===== src/rtl/bk_sub_pkg.sv =====
// Shared constants for the pipelined Brent-Kung subtractor: default width,
// pipeline depth and the index of each stage inside the valid vector.
package bk_sub_pkg;

    localparam int BK_W_DEFAULT = 32;
    localparam int BK_LATENCY   = 3;

    localparam int BK_STG_S1 = 0;
    localparam int BK_STG_S2 = 1;
    localparam int BK_STG_S3 = 2;

    // Number of prefix-tree levels for a power-of-two width.
    function automatic int bk_log2(input int w);
        int r;
        r = 0;
        for (int i = 0; i < 8; i++) begin
            if ((1 << i) < w) begin
                r = i + 1;
            end
        end
        return r;
    endfunction

endpackage


===== src/rtl/bk_pg_merge.sv =====
// Brent-Kung prefix cell: merges a higher group (hi) with the adjacent lower
// group (lo) into one generate/propagate pair.
module bk_pg_merge
    import bk_sub_pkg::*;
(
    input  logic g_hi,
    input  logic p_hi,
    input  logic g_lo,
    input  logic p_lo,
    output logic g_out,
    output logic p_out
);

    assign g_out = g_hi | (p_hi & g_lo);
    assign p_out = p_hi & p_lo;

endmodule


===== src/rtl/bk_sub32_pipe.sv =====
// Three-stage pipelined subtractor d = a - b - bin built on a Brent-Kung prefix
// network (a + ~b + ~bin). Define BK_SUB_OVF_EN to add the signed-overflow port.
module bk_sub32_pipe
    import bk_sub_pkg::*;
#(
    parameter int W = BK_W_DEFAULT
) (
    input  logic         clk,
    input  logic         rst,
    input  logic         in_valid,
    output logic         in_ready,
    input  logic [W-1:0] a,
    input  logic [W-1:0] b,
    input  logic         bin,
    output logic         out_valid,
    input  logic         out_ready,
    output logic [W-1:0] d,
    output logic         bout
`ifdef BK_SUB_OVF_EN
   ,output logic         ovf
`endif
);

    localparam int LOG = bk_log2(W);

    logic [BK_LATENCY-1:0] valid_reg;
    logic                  advance;

    logic [W-1:0] s1_p_reg, s1_g_reg;
    logic         s1_cin_reg;
    logic [W-1:0] s2_g_reg, s2_p_reg, s2_pbit_reg;
    logic         s2_cin_reg;
    logic [W-1:0] d_reg;
    logic         bout_reg;

    logic [W-1:0] g0_fold;
    logic [W-1:0] up_g, up_p;
    logic [W-1:0] carry_vec;
    logic [W-1:0] d_next;
    logic         bout_next;

`ifdef BK_SUB_OVF_EN
    logic s1_sa_reg, s1_sb_reg;
    logic s2_sa_reg, s2_sb_reg;
    logic ovf_reg;
    logic ovf_next;
`endif

    // Global stall: every stage moves only when the output slot can drain.
    assign advance   = ~valid_reg[BK_STG_S3] | out_ready;
    assign in_ready  = advance;
    assign out_valid = valid_reg[BK_STG_S3];
    assign d         = d_reg;
    assign bout      = bout_reg;
`ifdef BK_SUB_OVF_EN
    assign ovf       = ovf_reg;
`endif

    always_ff @(posedge clk) begin
        if (rst) begin
            valid_reg <= '0;
        end else if (advance) begin
            valid_reg[BK_STG_S1] <= in_valid;
            valid_reg[BK_STG_S2] <= valid_reg[BK_STG_S1];
            valid_reg[BK_STG_S3] <= valid_reg[BK_STG_S2];
        end
    end

    // S1: per-bit propagate/generate of a + ~b, carry-in is the inverted borrow.
    always_ff @(posedge clk) begin
        if (advance) begin
            s1_p_reg   <= a ^ ~b;
            s1_g_reg   <= a & ~b;
            s1_cin_reg <= ~bin;
`ifdef BK_SUB_OVF_EN
            s1_sa_reg  <= a[W-1];
            s1_sb_reg  <= b[W-1];
`endif
        end
    end

    // Folding cin into bit 0 turns every prefix generate into a true carry-out.
    assign g0_fold = {s1_g_reg[W-1:1], s1_g_reg[0] | (s1_p_reg[0] & s1_cin_reg)};

    genvar gl, gi;

    generate
        for (gl = 0; gl < LOG; gl++) begin : g_up
            logic [W-1:0] g_in, p_in, g_lvl, p_lvl;
            if (gl == 0) begin : g_base
                assign g_in = g0_fold;
                assign p_in = s1_p_reg;
            end else begin : g_link
                assign g_in = g_up[gl-1].g_lvl;
                assign p_in = g_up[gl-1].p_lvl;
            end
            for (gi = 0; gi < W; gi++) begin : g_bit
                if (((gi + 1) % (1 << (gl + 1))) == 0) begin : g_node
                    bk_pg_merge u_merge (
                        .g_hi (g_in[gi]),
                        .p_hi (p_in[gi]),
                        .g_lo (g_in[gi-(1<<gl)]),
                        .p_lo (p_in[gi-(1<<gl)]),
                        .g_out(g_lvl[gi]),
                        .p_out(p_lvl[gi])
                    );
                end else begin : g_pass
                    assign g_lvl[gi] = g_in[gi];
                    assign p_lvl[gi] = p_in[gi];
                end
            end
        end
    endgenerate

    assign up_g = g_up[LOG-1].g_lvl;
    assign up_p = g_up[LOG-1].p_lvl;

    // S2: up-sweep group tree plus the raw bit propagates needed for the sum.
    always_ff @(posedge clk) begin
        if (advance) begin
            s2_g_reg    <= up_g;
            s2_p_reg    <= up_p;
            s2_pbit_reg <= s1_p_reg;
            s2_cin_reg  <= s1_cin_reg;
`ifdef BK_SUB_OVF_EN
            s2_sa_reg   <= s1_sa_reg;
            s2_sb_reg   <= s1_sb_reg;
`endif
        end
    end

    // Down-sweep: fill in the prefixes the up-sweep left as partial groups.
    generate
        for (gl = 0; gl < LOG - 1; gl++) begin : g_dn
            logic [W-1:0] g_in, p_in, g_lvl, p_lvl;
            if (gl == LOG - 2) begin : g_top
                assign g_in = s2_g_reg;
                assign p_in = s2_p_reg;
            end else begin : g_link
                assign g_in = g_dn[gl+1].g_lvl;
                assign p_in = g_dn[gl+1].p_lvl;
            end
            for (gi = 0; gi < W; gi++) begin : g_bit
                if ((((gi + 1) % (1 << (gl + 1))) == (1 << gl)) && (gi >= (1 << (gl + 1)))) begin : g_node
                    bk_pg_merge u_merge (
                        .g_hi (g_in[gi]),
                        .p_hi (p_in[gi]),
                        .g_lo (g_in[gi-(1<<gl)]),
                        .p_lo (p_in[gi-(1<<gl)]),
                        .g_out(g_lvl[gi]),
                        .p_out(p_lvl[gi])
                    );
                end else begin : g_pass
                    assign g_lvl[gi] = g_in[gi];
                    assign p_lvl[gi] = p_in[gi];
                end
            end
        end
    endgenerate

    // Prefix propagates are dead once cin lives inside bit 0's generate.
    logic unused_prefix_p;
    assign unused_prefix_p = ^g_dn[0].p_lvl;

    assign carry_vec = {g_dn[0].g_lvl[W-2:0], s2_cin_reg};
    assign d_next    = s2_pbit_reg ^ carry_vec;
    assign bout_next = ~g_dn[0].g_lvl[W-1];
`ifdef BK_SUB_OVF_EN
    assign ovf_next  = (s2_sa_reg ^ s2_sb_reg) & (d_next[W-1] ^ s2_sa_reg);
`endif

    // S3: result register, held while the consumer stalls.
    always_ff @(posedge clk) begin
        if (rst) begin
            d_reg    <= '0;
            bout_reg <= 1'b0;
`ifdef BK_SUB_OVF_EN
            ovf_reg  <= 1'b0;
`endif
        end else if (advance) begin
            d_reg    <= d_next;
            bout_reg <= bout_next;
`ifdef BK_SUB_OVF_EN
            ovf_reg  <= ovf_next;
`endif
        end
    end

endmodule


===== config.mk =====
export PLATFORM = asap7
export DESIGN_NAME = bk_sub32_pipe
export DESIGN_NICKNAME = d
export VERILOG_FILES = /design/src/rtl/bk_sub_pkg.sv /design/src/rtl/bk_pg_merge.sv /design/src/rtl/bk_sub32_pipe.sv
export SDC_FILE = /design/constraint.sdc
export NUM_CORES = 1
export LEC_CHECK = 0
export ABC_AREA = 1
export BUFFER_PORTS_ARGS = -buffer_cell BUFx2_ASAP7_75t_R
export CAP_MARGIN = 20
export CORE_MARGIN = 1.2
export CORE_UTILIZATION = 58
export CORNER = TC
export DETAILED_ROUTE_END_ITERATION = 6
export PLACE_DENSITY_LB_ADDON = 0.08
export SYNTH_ARGS = -nofsm -noshare
export SYNTH_HDL_FRONTEND = slang
export SYNTH_SLANG_ARGS = --single-unit
export TNS_END_PERCENT = 50

===== constraint.sdc =====
# times in ps, capacitances in fF
create_clock -name clk -period 260 [get_ports clk]
set_input_delay 13 -clock clk [delete_from_list [all_inputs] [get_ports clk]]
set_output_delay 13 -clock clk [all_outputs]
set_load 1 [all_outputs]

## After elaboration in Yosys (flattened, before gate mapping)

Index checks and enable logic that the tools add are counted.

| storage, ports and cells | value |
|---|---|
| register bits | 197 |

| cells by class | value |
|---|---|
| bitwise gates (word level) | 154 |

Operators with widths:

| cell | number |
|---|---|
| 1-bit AND | 88 |
| 32-bit XOR | 2 |
| 1-bit OR | 59 |
| 32-bit AND | 1 |
| 32-bit inverter | 1 |
| 1-bit inverter | 3 |

## Longest topological paths before layout

Gate-level depths: netlist of the first run.

| logic depth | value |
|---|---|
| word-level depth | 12 |
| gate-level depth with buffers | 8 |
| depth with buffers taken out | 7 |

## Hierarchy

From an unflattened synthesis of the first run, not the netlist that was laid out.

| unflattened totals | value |
|---|---|
| cells, all modules | 1093 |
| area, all modules | 132.751 um^2 |

Modules (own cells, without submodules):

| module | cells each | times used | seq. area each (um^2) | area an instance (um^2) |
|---|---|---|---|---|
| bk_sub32_pipe | 922 | 1 | 52.780 | 117.792 |
| bk_pg_merge | 3 | 57 | 0.000 | 0.262 |

## Worst setup path after synthesis of the first run

OpenSTA, ideal clock, no wires.

| timing path | value |
|---|---|
| kind | reg2reg |
| start point | register valid_reg[2] |
| end point | register s2_p_reg[13] (netlist: g_dn[3].p_in[13]) |
| path slack | 31.0 ps |
| data required time | 238.8 ps |
| arrival time | 207.7 ps |
| library setup time | 21.2 ps |
| path buffers | 1 |
| stages on the path, launching flop included | 7 |
| cells stage by stage | DFFHQNx1 INVx3 NAND2x2 INVx2 BUFx2 OR3x1 OAI21x1 |

| between the ends | value |
|---|---|
| longest elaborated chain between the ends | 2 |

Ends and longest elaborated chain:

| what | line | RTL |
|---|---|---|
| start: declaration | bk_sub32_pipe.sv:26 | `logic [BK_LATENCY-1:0] valid_reg;` |
| start signal: indexed assignment | bk_sub32_pipe.sv:63 | `valid_reg[BK_STG_S1] <= in_valid;` |
| start signal: indexed assignment | bk_sub32_pipe.sv:64 | `valid_reg[BK_STG_S2] <= valid_reg[BK_STG_S1];` |
| start signal: indexed assignment | bk_sub32_pipe.sv:65 | `valid_reg[BK_STG_S3] <= valid_reg[BK_STG_S2];` |
| 1-bit inverter | bk_sub32_pipe.sv:50 | `assign advance = ~valid_reg[BK_STG_S3] \| out_ready;` |
| 1-bit OR | bk_sub32_pipe.sv:50 |  |
| end signal: assignment | bk_sub32_pipe.sv:122 | `s2_p_reg <= up_p;` |
| end: declaration | bk_sub32_pipe.sv:31 | `logic [W-1:0] s2_g_reg, s2_p_reg, s2_pbit_reg;` |

No other way between the ends.
A chain may end at the register's enable or synchronous reset.

## Worst setup path in the final report of the first run

| timing path | value |
|---|---|
| start point | register valid_reg[2] |
| end point | register s1_p_reg[16] (netlist: g_up[0].p_in[16]) |

| between the ends | value |
|---|---|
| longest elaborated chain between the ends | 2 |

Ends and longest elaborated chain:

| what | line | RTL |
|---|---|---|
| 1-bit inverter | bk_sub32_pipe.sv:50 |  |
| 1-bit OR | bk_sub32_pipe.sv:50 |  |
| end signal: assignment | bk_sub32_pipe.sv:72 | `s1_p_reg <= a ^ ~b;` |
| end: declaration | bk_sub32_pipe.sv:29 | `logic [W-1:0] s1_p_reg, s1_g_reg;` |

No other way between the ends.

==> results.txt, run 1 <==
Via-per-instance ratio - 6.410
Placed inst area - 118.4 um2
Final Hold Viols - 0
Dominant cells by area after synthesis - DFFHQNx1, OA21x2, AO21x1, INVx1, NOR2x1
Reg2reg end - g_up[0].p_in[16]$_DFFE_PP_
Synthesized flop and latch total - 177
Final core utilization - 0.7779
Hold_sp - rst
Via count - 8,237
Main synth FF type - DFFHQNx1
Gr ovfl total - 0
Final nets - 1,242
Status - complete, no violations
Worst Hold End - d[23]$_SDFFE_PP0P_
Layout cell share with drive strength beyond 1 - 0.4540
Worst r2r path cells - 7
Final ANT Viol Nets - 0
Die area - 259.9 um2
Port bufs - 103
Vias in the first global route - 7,886
DRC marker count from the first detailed-route iteration - 116
Max H-tree Level - 4
Largest net degree at the start of global routing - 74
Crit end category - flip-flop
Worst vdd ir - 5.849 mV
First-pass GRT wire length - 3.535 mm
Netlist cell types - 26
Final WL - 2.215 mm
Pre-CTS setup slack - 11.98 ps
CTS root buf - BUFx4
Clock Sinks - 177
Startpoint types - flip-flop
Minimum clock period - 255.2 ps
RR Startpoint - valid_reg[2]$_SDFFE_PP0P_
Post-Synthesis Cells - 826
Clock skew - 7.679 ps
RSZ-0062 raised after global routing - yes
Tightest Pin Transition - 92.24 ps
Hold path depth - 5
Post-synth top area cell - DFFHQNx1
Max-Cap Viols - 0
CP arrival - 327 ps
Max Clk Rate - 3.918 GHz
TritonCTS clock tree - done
GP Congestion - 0.5409
Crit share post-route - 0.9817
TritonCTS Buffers - 17
Cells after DPL - 1,003
Chip width - 16.12 um
YS warnings - 1
HP Class - input port to flip-flop
Rel. slew slack - 0.7117
Core ar. - 184.4 um2
Asr flop ratio synth - 0
Net Count, Synth - 895
Register area share after synthesis - 0.4726
# DRC - 0
Final setup vio count - 0
Reg clk slew, reported paths - 16 ps
Cell Rows - 50
Leak - 124.6 nW
Cell with the most instances after synthesis - DFFHQNx1
Worst skew pair latency - 87 ps
HPWL Detailed - 1.349 mm
Tot GR Track Use - 0.1015
Area of the mapped netlist - 109.2 um2
Most frequent cells after synthesis - DFFHQNx1, INVx1, OA21x2
Non-Filler Instances - 1,285
Worst-path fanout max - 37
Antenna Diode Count - 0
Synth top area share - 0.4726
Ports - 104
Crit path required time - 332 ps
Power density cells - 15,340 nW/um2
Final slew viol count - 0
Die Span Y - 16.12 um
Fin area - 143.5 um2
First drt pass iteration count - 4
Worst Slack Setup Final - 4.757 ps
CTS Buffer Depth - 2
Crit Path Class - flip-flop to flip-flop
Post-Syn Area per Cell - 0.1322 um2
TNS Setup - 0 ps
Routed len/inst - 1.724 um
Initial Util - 0.5921
Fillers - 859
Area growth, synth to finish - 31.39%
Reg2Reg Setup Slack - 5 ps
## worst max-delay path by stage
stage | from | cells after the start | endpoint
global route | valid_reg[2]$_SDFFE_PP0P_ | 3 | out_valid
finish | valid_reg[2]$_SDFFE_PP0P_ | 7 | g_up[0].p_in[16]$_DFFE_PP_
floorplan | valid_reg[2]$_SDFFE_PP0P_ | 6 | g_dn[3].p_in[13]$_DFFE_PP_
detailed placement | valid_reg[2]$_SDFFE_PP0P_ | 6 | g_dn[3].p_in[22]$_DFFE_PP_
CTS | valid_reg[2]$_SDFFE_PP0P_ | 3 | out_valid
global placement | valid_reg[2]$_SDFFE_PP0P_ | 5 | g_dn[3].p_in[20]$_DFFE_PP_
## what timing repair did
action | in CTS | in global routing
gates cloned | 1 | 2
pin swaps | 1 | 1
resized for setup | 5 | 6
hold endpoints to repair | 75 | 20
hold buffers | 208 | 31
setup buffers | 3 | 6
setup endpoints to repair | 2 | 25
## cell usage in the layout (no fill, tap or decap), types with 13 or more instances in the layout
| master | count |
|---|---|
| BUFx2 | 343 |
| DFFHQNx1 | 177 |
| BUFx10 | 20 |
| XOR2x2 | 29 |
| NAND2x1 | 41 |
| AOI21x1 | 48 |
| INVx1 | 142 |
| BUFx3 | 13 |
| OA21x2 | 100 |
| OAI21x1 | 33 |
| AO32x1 | 32 |
| AO21x1 | 88 |
| NOR2x1 | 71 |
## power breakdown
part | total, mW | leakage [nW] | switching (mW) | internal, mW
registers | 1.00 | 40.5 | 0.0677 | 0.935
clock network | 0.724 | 8.34 | 0.295 | 0.429
logic | 0.474 | 75.8 | 0.199 | 0.275
total | 2.20 | 125 | 0.562 | 1.64
## critical path: stages (launching register included)
cell and delay [ps]:
DFFHQNx1 61, INVx3 13, NAND2x2 24, BUFx6f 24, BUFx24 25, OA21x2 32
AO32x1 25, BUFx2 19
## cell type report
class                           instances  area (um2)  share of cell area
Clock inverter                          4      0.3499            0.002439
Inverter                              145       6.430             0.04481
Timing Repair Buffer                  368       28.85              0.2011
Sequential cell                       177       51.61              0.3597
Clock buffer                           27       5.351             0.03729
Multi-Input combinational cell        464       47.97              0.3343
Tap cell                              100       2.916             0.02032
## logic make-up (layout without fill, tap and decap cells)
family	after synthesis	in the layout	synth area share
flops	177	177	0.4726
compound gates	304	304	0.2892
simple gates	129	129	0.1045
xor+xnor	31	31	0.04553
buf+inv	185	544	0.08812
## per-stage QoR
stage / total power, mW / hold slack (ps)
after global routing: 2.258 / 0.4595
after detailed placement: 1.422 / 44.45
after floorplan: 1.334 / 7.709
final: 2.201 / 1.925
after CTS: 2.190 / -41.92
after global placement: 1.415 / 43.55
## routing by layer
layer / vias up / track usage / wire [um]
M1: 3387 / - / -
M2: 4351 / 0.2202 / 833
M3: 424 / 0.2163 / 1126
M4: 75 / 0.02646 / 180
M5: 0 / 0.02860 / 74
M6: 0 / 0 / 0
M7: - / 0 / 0
Note: power is estimated with default switching activity, not from simulation.
==> run 2, diff against run 1 <==
- REMOVE_ABC_BUFFERS: not set -> 1
==> results.txt, run 2 (synthesis gave the netlist of run 1 again) <==
Ports - 104
Int Power - 1.672 mW
Final nets - 1,234
Worst vdd ir - 6.064 mV
Leak - 125.5 nW
Largest net degree at the start of global routing - 61
Worst r2r path cells - 7
Via count - 8,132
RSZ-0062 raised after global routing - yes
Worst-path cell chain - INVx3 -> NAND2x2 -> BUFx6f -> BUFx16f -> OA21x2 -> AO32x1 -> BUFx2
Vias in the first global route - 7,970
Die Span Y - 16.12 um
Clk pwr share - 0.345
Final ANT Viol Nets - 0
Reg clk slew, reported paths - 17 ps
Gate power share - 0.209
Initial Util - 0.5921
Port bufs - 103
Antenna Diode Count - 0
Final setup vio count - 1
Fin area - 143.6 um2
Non-Filler Instances - 1,278
Via-per-instance ratio - 6.363
CTS root buf - BUFx4
CP arrival - 333 ps
Placed inst area - 118.4 um2
Worst skew pair latency - 85 ps
Critical path depth in cells - 7
CP delay by family, top - buffers and inverters
P_sw - 573.8 uW
Rel. slew slack - 0.7083
Status - finished with violations
Fillers - 844
Failing checks - setup timing
Final Hold Viols - 0
M2 Track Usage GR - 0.2045
Startpoint types - flip-flop
GP Congestion - 0.5630
HPWL Detailed - 1.309 mm
DRC marker count from the first detailed-route iteration - 165
CTS Buffer Depth - 2
First-pass GRT wire length - 3.438 mm
Commonest non-fill, non-tap cell in the layout - BUFx2
Power density cells - 15,640 nW/um2
Hold path depth - 5
Layout cell share with drive strength beyond 1 - 0.4516
Crit-path max cell delay - 61 ps
First drt pass iteration count - 4
# DRC - 0
GRT M4 Usage - 0.02451
HP Class - input port to flip-flop
Crit path required time - 330 ps
Commonest non-fill, non-tap cells in the layout - BUFx2, DFFHQNx1, INVx1
Max H-tree Level - 4
Worst-path fanout max - 56
TritonCTS clock tree - done
Sequential Power Share - 0.446
Crit share post-route - 1.011
Clock skew - 5.286 ps
Final slew viol count - 0
Routed len/inst - 1.678 um
M3 Use GR - 0.2147
Clock Sinks - 177
Chip width - 16.12 um
Cell Rows - 50
Worst path bufs/invs - 4
Final WL - 2.145 mm
Switching Fraction - 0.2555
Die area - 259.9 um2
Cells after DPL - 1,004
Gr ovfl total - 0
TritonCTS Buffers - 17
Max-Cap Viols - 0
Max Clk Rate - 3.804 GHz
Crit Path Class - flip-flop to flip-flop
Critical path's slowest cell - DFFHQNx1
Core ar. - 184.4 um2
Worst Slack Setup Final - -2.864 ps
Area growth, synth to finish - 31.47%
Minimum clock period - 262.9 ps
Tot GR Track Use - 0.09860
Crit end category - flip-flop
Tightest Pin Transition - 93.34 ps
GR peak layer - M3
[run 2: cell types whose count changed in the layout (fill, tap and decap cells not counted), moves of 2 or more]
cell,previous run,this run
BUFx8,2,0
BUFx6f,5,8
BUFx16f,2,4
BUFx2,343,334
[run 2: worst paths after layout]
check        slack, ps                  startpoint                    endpoint
max                 -3   valid_reg[2]$_SDFFE_PP0P_  g_up[0].p_in[23]$_DFFE_PP_
min                  3                         rst          d[23]$_SDFFE_PP0P_
max reg2reg         -3   valid_reg[2]$_SDFFE_PP0P_  g_up[0].p_in[23]$_DFFE_PP_
min reg2reg         52  g_dn[3].p_in[21]$_DFFE_PP_  g_dn[3].p_in[21]$_DFFE_PP_
[run 2: metrics by stage]
| step | setup TNS (ps) | utilization | power, mW | setup WS (ps) | hold WS (ps) |
|---|---|---|---|---|---|
| floorplan | -66996 | - | 1.331 | -584.5 | 7.709 |
| global placement | 0 | 0.6419 | 1.414 | 19.58 | 41.95 |
| detailed placement | 0 | 0.6419 | 1.420 | 14.40 | 41.65 |
| CTS | -6.612 | 0.7621 | 2.236 | -3.510 | -31.32 |
| global route | -15.13 | 0.7784 | 2.301 | -6.115 | 1.610 |
| finish | -2.864 | 0.7784 | 2.246 | -2.864 | 2.819 |
[run 2: routing by layer]
metal / part of all wire / vias to the layer above / routed length (um)
M7: 0 / - / 0
M6: 0 / 0 / 0
M5: 0.034 / 0 / 72
M4: 0.077 / 70 / 166
M3: 0.52 / 371 / 1115
M2: 0.37 / 4319 / 791
M1: - / 3372 / -
[run 2: final cells by class]
cell class / count / area (um2) / share of cell area
flip-flops and latches: 177 / 51.61 / 0.3595
multi-input cells: 464 / 48.03 / 0.3345
repair buffers: 360 / 28.37 / 0.1976
inverters: 145 / 6.430 / 0.04479
clock buffers: 26 / 5.642 / 0.03930
well taps: 100 / 2.916 / 0.02031
clock inverters: 6 / 0.5686 / 0.003961
[run 2: what timing repair did]
action / in CTS / in global routing
gates cloned: 1 / 2
setup buffers: 2 / 5
resized for setup: 6 / 10
setup endpoints to repair: 2 / 6
endpoints found under the hold margin: 75 / 15
hold buffers: 210 / 22
pin swaps: 1 / 5
[run 2: tightest hold or removal path, cell delays in order]
cell and delay, ps:
BUFx2 13, BUFx2 19, BUFx2 28, AO21x1 19
AOI21x1 8
[run 2: power by group through the flow]
stage / Sequential, mW / Clock [mW] / Combinational [mW]
floorplan: 1.02 / 0 / 0.311
global placement: 1.03 / 0 / 0.388
detailed placement: 1.03 / 0 / 0.393
CTS: 1.00 / 0.777 / 0.457
global route: 1.01 / 0.801 / 0.493
finish: 1.00 / 0.775 / 0.470
